===== config.mk =====
export PLATFORM = asap7
export DESIGN_NAME = variable_latency_credit_ctrl
export DESIGN_NICKNAME = d
export VERILOG_FILES = /design/src/rtl/tcdm_interconnect_pkg.sv /design/src/rtl/variable_latency_credit_ctrl.sv
export SDC_FILE = /design/constraint.sdc
export NUM_CORES = 1
export LEC_CHECK = 0
export ABC_CLOCK_PERIOD_IN_PS = 254
export BUFFER_PORTS_ARGS = -buffer_cell BUFx2_ASAP7_75t_R
export CORE_ASPECT_RATIO = 1.25
export CORE_MARGIN = 1
export CORE_UTILIZATION = 29
export CORNER = TC
export CTS_BUF_LIST = BUFx16f_ASAP7_75t_R
export CTS_CLUSTER_SIZE = 24
export DETAILED_ROUTE_END_ITERATION = 8
export PLACE_DENSITY_LB_ADDON = 0.05
export SLEW_MARGIN = 20
export SYNTH_ARGS = -nofsm -noshare
export SYNTH_HDL_FRONTEND = slang
export SYNTH_SLANG_ARGS = --single-unit

===== constraint.sdc =====
# times in ps, capacitances in fF
create_clock -name clk_i -period 254 [get_ports clk_i]
set_input_delay 50.8 -clock clk_i [delete_from_list [all_inputs] [get_ports clk_i]]
set_output_delay 50.8 -clock clk_i [all_outputs]
set_load 2 [all_outputs]

===== src/rtl/tcdm_interconnect_pkg.sv =====
// Shared types for the TCDM interconnect port controllers.
package tcdm_interconnect_pkg;

  typedef enum logic [1:0] {
    RUN   = 2'd0,
    DRAIN = 2'd1,
    HALT  = 2'd2
  } credit_state_e;

endpackage


===== src/rtl/variable_latency_credit_ctrl.sv =====
// Credit gate between an initiator and a variable-latency interconnect port:
// bounds requests in flight and supports a flush/quiesce handshake.
module variable_latency_credit_ctrl
  import tcdm_interconnect_pkg::*;
#(
  parameter int unsigned NumOutstanding = 8,
  parameter int unsigned ReqWidth       = 70,
  parameter int unsigned RspWidth       = 33
) (
  input  logic                                  clk_i,
  input  logic                                  rst_ni,
  input  logic                                  flush_i,
  output logic                                  flush_done_o,
  output logic                                  err_o,
  output logic [$clog2(NumOutstanding+1)-1:0]   outstanding_o,
  input  logic                                  ini_req_valid_i,
  output logic                                  ini_req_ready_o,
  input  logic [ReqWidth-1:0]                   ini_req_data_i,
  output logic                                  ini_resp_valid_o,
  input  logic                                  ini_resp_ready_i,
  output logic [RspWidth-1:0]                   ini_resp_data_o,
  output logic                                  xbar_req_valid_o,
  input  logic                                  xbar_req_ready_i,
  output logic [ReqWidth-1:0]                   xbar_req_data_o,
  input  logic                                  xbar_resp_valid_i,
  output logic                                  xbar_resp_ready_o,
  input  logic [RspWidth-1:0]                   xbar_resp_data_i
);

  localparam int unsigned CntW = $clog2(NumOutstanding + 1);
  localparam logic [CntW-1:0] MaxCnt = CntW'(NumOutstanding);

  credit_state_e   state_q, state_d;
  logic [CntW-1:0] count_q, count_d;
  logic            err_q, err_d;
  logic            flush_done_q;
  logic            gate;
  logic            req_hs, rsp_hs, req_stall;

  // Payload and response path are pure wires.
  assign xbar_req_data_o   = ini_req_data_i;
  assign ini_resp_valid_o  = xbar_resp_valid_i;
  assign ini_resp_data_o   = xbar_resp_data_i;
  assign xbar_resp_ready_o = ini_resp_ready_i;

  assign req_hs    = xbar_req_valid_o & xbar_req_ready_i;
  assign rsp_hs    = xbar_resp_valid_i & xbar_resp_ready_o;
  assign req_stall = xbar_req_valid_o & ~xbar_req_ready_i;

  // State register.
  always_ff @(posedge clk_i or negedge rst_ni) begin
    if (!rst_ni) begin
      state_q <= RUN;
    end else begin
      state_q <= state_d;
    end
  end

  // Next state; RUN waits out a stalled request so it is counted before draining.
  always_comb begin
    state_d = state_q;
    unique case (state_q)
      RUN:     if (flush_i && !req_stall) state_d = DRAIN;
      DRAIN:   if (count_d == '0) state_d = HALT;
      HALT:    if (!flush_i) state_d = RUN;
      default: state_d = RUN;
    endcase
  end

  // Request gating; gate cannot fall mid-stall since count only moves on a handshake.
  always_comb begin
    gate             = (state_q == RUN) && (count_q < MaxCnt);
    xbar_req_valid_o = ini_req_valid_i & gate;
    ini_req_ready_o  = xbar_req_ready_i & gate;
  end

  // Credit count; an unexpected response flags an error instead of wrapping.
  always_comb begin
    count_d = count_q;
    err_d   = err_q;
    unique case ({req_hs, rsp_hs})
      2'b10: count_d = count_q + CntW'(1);
      2'b01: begin
        if (count_q == '0) err_d = 1'b1;
        else               count_d = count_q - CntW'(1);
      end
      2'b11: if (count_q == '0) err_d = 1'b1;
      default: ;
    endcase
  end

  always_ff @(posedge clk_i or negedge rst_ni) begin
    if (!rst_ni) begin
      count_q      <= '0;
      err_q        <= 1'b0;
      flush_done_q <= 1'b0;
    end else begin
      count_q      <= count_d;
      err_q        <= err_d;
      flush_done_q <= (state_d == HALT);
    end
  end

  assign outstanding_o = count_q;
  assign flush_done_o  = flush_done_q;
  assign err_o         = err_q;

endmodule


==> results.cfg, run 1 <==
[status]
outcome = finished, final reports clean

[floorplan]
die_h_um = 10.2
num_io_pins = 223
start_util_pct = 30.5
coreArea_sq_um = 50.7
row_count = 29
fp.dieW_um = 8.53
fp.dieArea_sq_um = 86.7

[finish]
insertedDiodeCount = 0
stdcell_area_sq_um = 12.1
seqCellArea_sq_um = 2.65
multiInputGateArea_sq_um = 4.37
num-fill-cells = 266
drive_gt1_share_pct = 38.6
nNetsFinal = 199
stdcell_count = 146
synthToLayoutAreaGrowth_pct = -21.7

[clock_tree]
cts_buffer_depth = 2
cts.reportedPaths.clkPinSlew_ps = 7
htree_levels = 1
clk_latency_ps = 34
cts_buffers = 3
cts_tree = built
cts_sinks = 7
cts_hold_buf = 0
root_buffer = BUFx16f

[global_route]
grt_usage_pct = 3.74
grt_overflow = 0
grt_pass1_wl_um = 380
grt_max_degree = 10
grt_pass1_vias = 796

[sta]
rsz0062_at_grt = false
slew_viol_final = 0
setup_viol = 0
fmax_mhz = 4080
hold_violations = 0
worst_pin_slew_ps = 71.3
skew_ps = 0.887
period_needed_ps = 245
fin_crit_sh_pct = 96.6
fin_tns_setup_ps = 0
relSlewSlack_pct = 77.7

[power_and_ir_drop]
leakage_nw = 8.70
power_uw = 287
ir_drop_mv = 3.29
pwr_density_cell_nw_per_um2 = 23700

[placement]
placed_area_sq_um = 10.8
place_congestion = 0.488
dp.cells = 139
place_hpwl_um = 211
io_buffers = 16

[logic_synthesis]
synth_most_common_cell = BUFx2
synthTopCellsByCount = 108 x BUFx2, 9 x INVx1, 8 x AND3x1, 7 x DFFASRHQNx1, 4 x AND2x2
synthCells = 165
synthArstFlopShare_pct = 100
synth_cell_types = 24
syn_area_per_cell_sq_um = 0.0938
ys_top_cells_by_area = BUFx2 51%, DFFASRHQNx1 17%, AND3x1 4.5%, INVx1 2.5%, AND2x2 2.3%
synth-seq-cells = 7
synth_area_sq_um = 15.5
yosys_warnings = 1
synthFlopType = DFFASRHQNx1
yosysSeqAreaShare_pct = 17.2
synth_top_area_cell = BUFx2
yosys.area.top_type_share_pct = 50.9

[drt]
wl_per_cell_um = 1.86
drtIter0Drc = 25
num_vias = 877
postRouteAntennaNets = 0
drc = 0
first_pass_iters = 2
routed_wl_um = 271
avgViaCountPerCell = 6.01

[worst_setup_path]
rrSetupSlack_ps = 12
cp_data_required_time_ps = 203
crit_arrival_ps = 195
path_class = flip-flop to output port
cp-end-kind = output port
cp_max_fo = 6
crit_path_start_kind = flip-flop

[flow_run]
cap_violations = 0

[worst_hold_path]
hold_class = input pin to asynchronous set/reset pin
[state kept, by name (all words and copies together), names as in the netlist]
name / cells
state_q: 1
flush_done_o: 1
outstanding_o: 4
err_o: 1
[area by class of cell]
cell class / count / area share, %
flip-flops and latches: 7 / 21.9
tie cells: 7 / 2.53
repair buffers: 22 / 14.0
clock inverters: 1 / 0.361
clock buffers: 3 / 7.94
well taps: 58 / 14.0
multi-input cells: 39 / 36.1
inverters: 9 / 3.25
[worst max-delay path, cell delays in order (launching register included)]
cell and delay, ps:
DFFASRHQNx1 72, AND3x2 42, AND2x2 24, BUFx2 21
[layer usage]
layer / GRT usage (%) / part of all wire, % / routed length [um] / vias up
M1: - / - / - / 260
M2: 5.61 / 26 / 71 / 365
M3: 5.36 / 35 / 94 / 80
M4: 1.44 / 13 / 36 / 132
M5: 5.50 / 21 / 56 / 40
M6: 2.14 / 4.1 / 11 / 0
M7: 0 / 0 / 0 / -
[report_power, final]
| part | switching (mW) | internal [mW] | total (mW) |
|---|---|---|---|
| Sequential | 0.0185 | 0.0521 | 0.0705 |
| Clock | 0.0195 | 0.0820 | 0.101 |
| Combinational | 0.0610 | 0.0542 | 0.115 |
| Total | 0.0989 | 0.188 | 0.287 |
[cells by family (layout without fill, tap and decap cells)]
logic type / after synthesis / in the layout / synth area share [%]
AND/OR/NAND/NOR: 24 / 24 / 16.5
other: 1 / 7 / 0.283
flip-flops: 7 / 7 / 17.2
buffers and inverters: 118 / 35 / 54.4
AO/OA/AOI/OAI: 15 / 15 / 11.7
[path summary, 6_finish.rpt]
kind,startpoint,depth (start not counted),to
setup / recovery,state_q[0],3,xbar_req_valid_o
hold / removal,rst_ni,1,outstanding_o[0]
setup reg to reg,state_q[0],5,outstanding_o[2]
hold reg to reg,err_o,2,err_o
max in group asynchronous,rst_ni,1,flush_done_o
min in group clk_i,flush_i,2,flush_done_o
[through the flow]
step                hold slack, ps  setup WS [ps]  util, %
CTS                           15.9          0.338     23.3
finish                        14.4           8.68     23.9
global placement              51.1           25.8     21.4
floorplan                     29.6           37.2        -
detailed placement            51.5           27.1     21.4
global route                  16.1           3.68     23.9
[repair_timing]
item	4_1_cts	5_1_grt
setup buffers	0	3
endpoints found under the setup margin	0	1
gates resized for setup	0	1
[layout by cell type, fill, tap and decap left out, drive strengths merged, types with 2 or more instances in the layout]
master	count
OAI21	3
AO32	3
AND3	8
INV	10
AND4	3
AND2	4
DFFASRHQN	7
BUF	25
TIEHI	7
AO21	3
NAND2	3
NOR2	2
Power figures use the tool's default switching activity.
==> run 2, diff against run 1 <==
ABC_CLOCK_PERIOD_IN_PS = 228   (was 254)
REMOVE_ABC_BUFFERS = 1   (was default)
clock period = 228 ps   (was 254 ps; I/O delays follow)
==> run 2 against run 1 <==
  * The run now ends with negative setup slack unresolved
  * Combinational power up 27%
  * Worst hold slack worse by 3.8 ps
  * Via count up 28%
  * Sequential share of layout area down 1.2 points
  * Wire length rose to 5.2 times the previous value
  * Clock power up 14%
  * Count of clock-buffer cells in the layout unchanged
  * Utilization up 1.4 points
  * Cell count up 3.4%
  * Critical path depth up 2
  * Die area unchanged
  * Global-route usage up 16 points
  * Highest routed layer is now M7
==> results.cfg, run 2 (synthesized netlist as in run 1, its figures left out) <==
[sta]
period_needed_ps = 232
fin_crit_sh_pct = 102
hold_violations = 0
rsz0062_at_grt = true
relSlewSlack_pct = 79.3
fmax_mhz = 4320
setup_viol = 3
worst_pin_slew_ps = 66.1
slew_viol_final = 0
setup_slack_ps = -3.51
skew_ps = 1.11

[finish]
largest_reg_flops = 4
synthToLayoutAreaGrowth_pct = -17.2
num-fill-cells = 237
stdcell_area_sq_um = 12.8
drive_gt1_share_pct = 43.0
final_common_cell = BUFx2
insertedDiodeCount = 0
final_cell_mix = 14 x BUFx2, 12 x BUFx3, 9 x INVx1
nNetsFinal = 204

[flow_run]
cap_violations = 0

[floorplan]
num_io_pins = 223
fp.dieW_um = 8.53
start_util_pct = 30.5
die_h_um = 10.2
coreArea_sq_um = 50.7
row_count = 29
fp.dieArea_sq_um = 86.7

[worst_setup_path]
r2r_start = flush_done_o
cp_data_required_time_ps = 244
cp-end-kind = flip-flop
r2r-end = outstanding_o[0]
rr_worst_depth = 5
rrSetupSlack_ps = -4
cp_max_fo = 7
path_class = flip-flop to flip-flop
critPathSlowestCell = DFFASRHQNx1
crit_chain = BUFx3, AND5x2, OR2x2, AND3x1, AO21x1
crit_buf_inv = 1
max_stage_delay_ps = 66
crit_path_start_kind = flip-flop
critPathTopFamily = simple AND/OR/NAND/NOR gates
crit_arrival_ps = 247

[global_route]
grt_usage_pct = 19.4
grt_max_degree = 10
grt_pass1_vias = 843
grt_pass1_wl_um = 1520
grt_overflow = 0

[placement]
io_buffers = 16
placed_area_sq_um = 11.2
place_congestion = 0.840
place_hpwl_um = 1360

[clock_tree]
cts_hold_buf = 0
cts_sinks = 7
root_buffer = BUFx16f
clk_latency_ps = 35
cts.reportedPaths.clkPinSlew_ps = 8
cts_buffer_depth = 2
cts_buffers = 3
cts_tree = built
htree_levels = 1

[drt]
first_pass_iters = 4
avgViaCountPerCell = 7.46
drtIter0Drc = 45
wl_per_cell_um = 9.36
postRouteAntennaNets = 0
routed_wl_um = 1410
drc = 0
num_vias = 1126

[status]
outcome = finished, violations left
failed_checks = negative setup slack

[power_and_ir_drop]
ir_drop_mv = 3.97
pwr_density_cell_nw_per_um2 = 26300
leakage_nw = 10.1
power_uw = 337

[worst_hold_path]
hold_class = input pin to asynchronous set/reset pin
-- run 2: per-layer routing --
metal,share of wire [%],GRT usage [%],vias up,routed length (um)
M7,3.5,6.04,-,50
M6,3.5,7.14,20,49
M5,49,59.5,68,694
M4,27,26.9,218,383
M3,9.7,7.15,163,137
M2,6.9,7.23,387,98
M1,-,-,270,-
-- run 2: worst max-delay path by stage --
| stage | start | to | slack [ps] | depth (start not counted) |
|---|---|---|---|---|
| 2_1_floorplan | outstanding_o[3] | outstanding_o[2] | -0.2 | 4 |
| 3_3_place_gp | state_q[0] | outstanding_o[2] | 11 | 4 |
| 3_5_place_dp | state_q[0] | outstanding_o[2] | 15 | 4 |
| 4_1_cts | state_q[0] | outstanding_o[0] | -3 | 5 |
| 5_1_grt | flush_done_o | outstanding_o[0] | -9 | 5 |
| 6_report | flush_done_o | outstanding_o[0] | -4 | 5 |
-- run 2: stage by stage --
step | hold WS (ps) | setup TNS [ps] | util [%] | setup WS [ps] | cells
3_5_place_dp | 46.6 | 0 | 22.0 | 15.3 | 143
6_report | 10.6 | -4.56 | 25.3 | -3.51 | 151
4_1_cts | 10.4 | -4.56 | 24.7 | -3.03 | 149
5_1_grt | 11.6 | -23.4 | 25.3 | -8.69 | 151
3_3_place_gp | 46.9 | 0 | 22.0 | 10.8 | 143
2_1_floorplan | 24.4 | -0.184 | - | -0.184 | 62
-- run 2: layout make-up --
class | instances | area, sq um | share of cell area, %
clock inverters | 1 | 0.0437 | 0.341
clock buffers | 3 | 0.962 | 7.51
repair buffers | 27 | 2.22 | 17.3
inverters | 9 | 0.408 | 3.19
tie cells | 7 | 0.306 | 2.39
multi-input cells | 39 | 4.53 | 35.4
flip-flops and latches | 7 | 2.65 | 20.7
well taps | 58 | 1.69 | 13.2
-- run 2: timing repair --
| item | in CTS | in global routing |
|---|---|---|
| endpoints found under the setup margin | 1 | 7 |
| pin swaps | 3 | 3 |
| setup buffers | 2 | 2 |
| gates resized for setup | 4 | 4 |
-- run 2: report_power, final --
part	internal, mW	total (mW)	switching [mW]
Combinational	0.0703	0.146	0.0760
Clock	0.0914	0.115	0.0237
Sequential	0.0580	0.0761	0.0181
Total	0.220	0.337	0.118
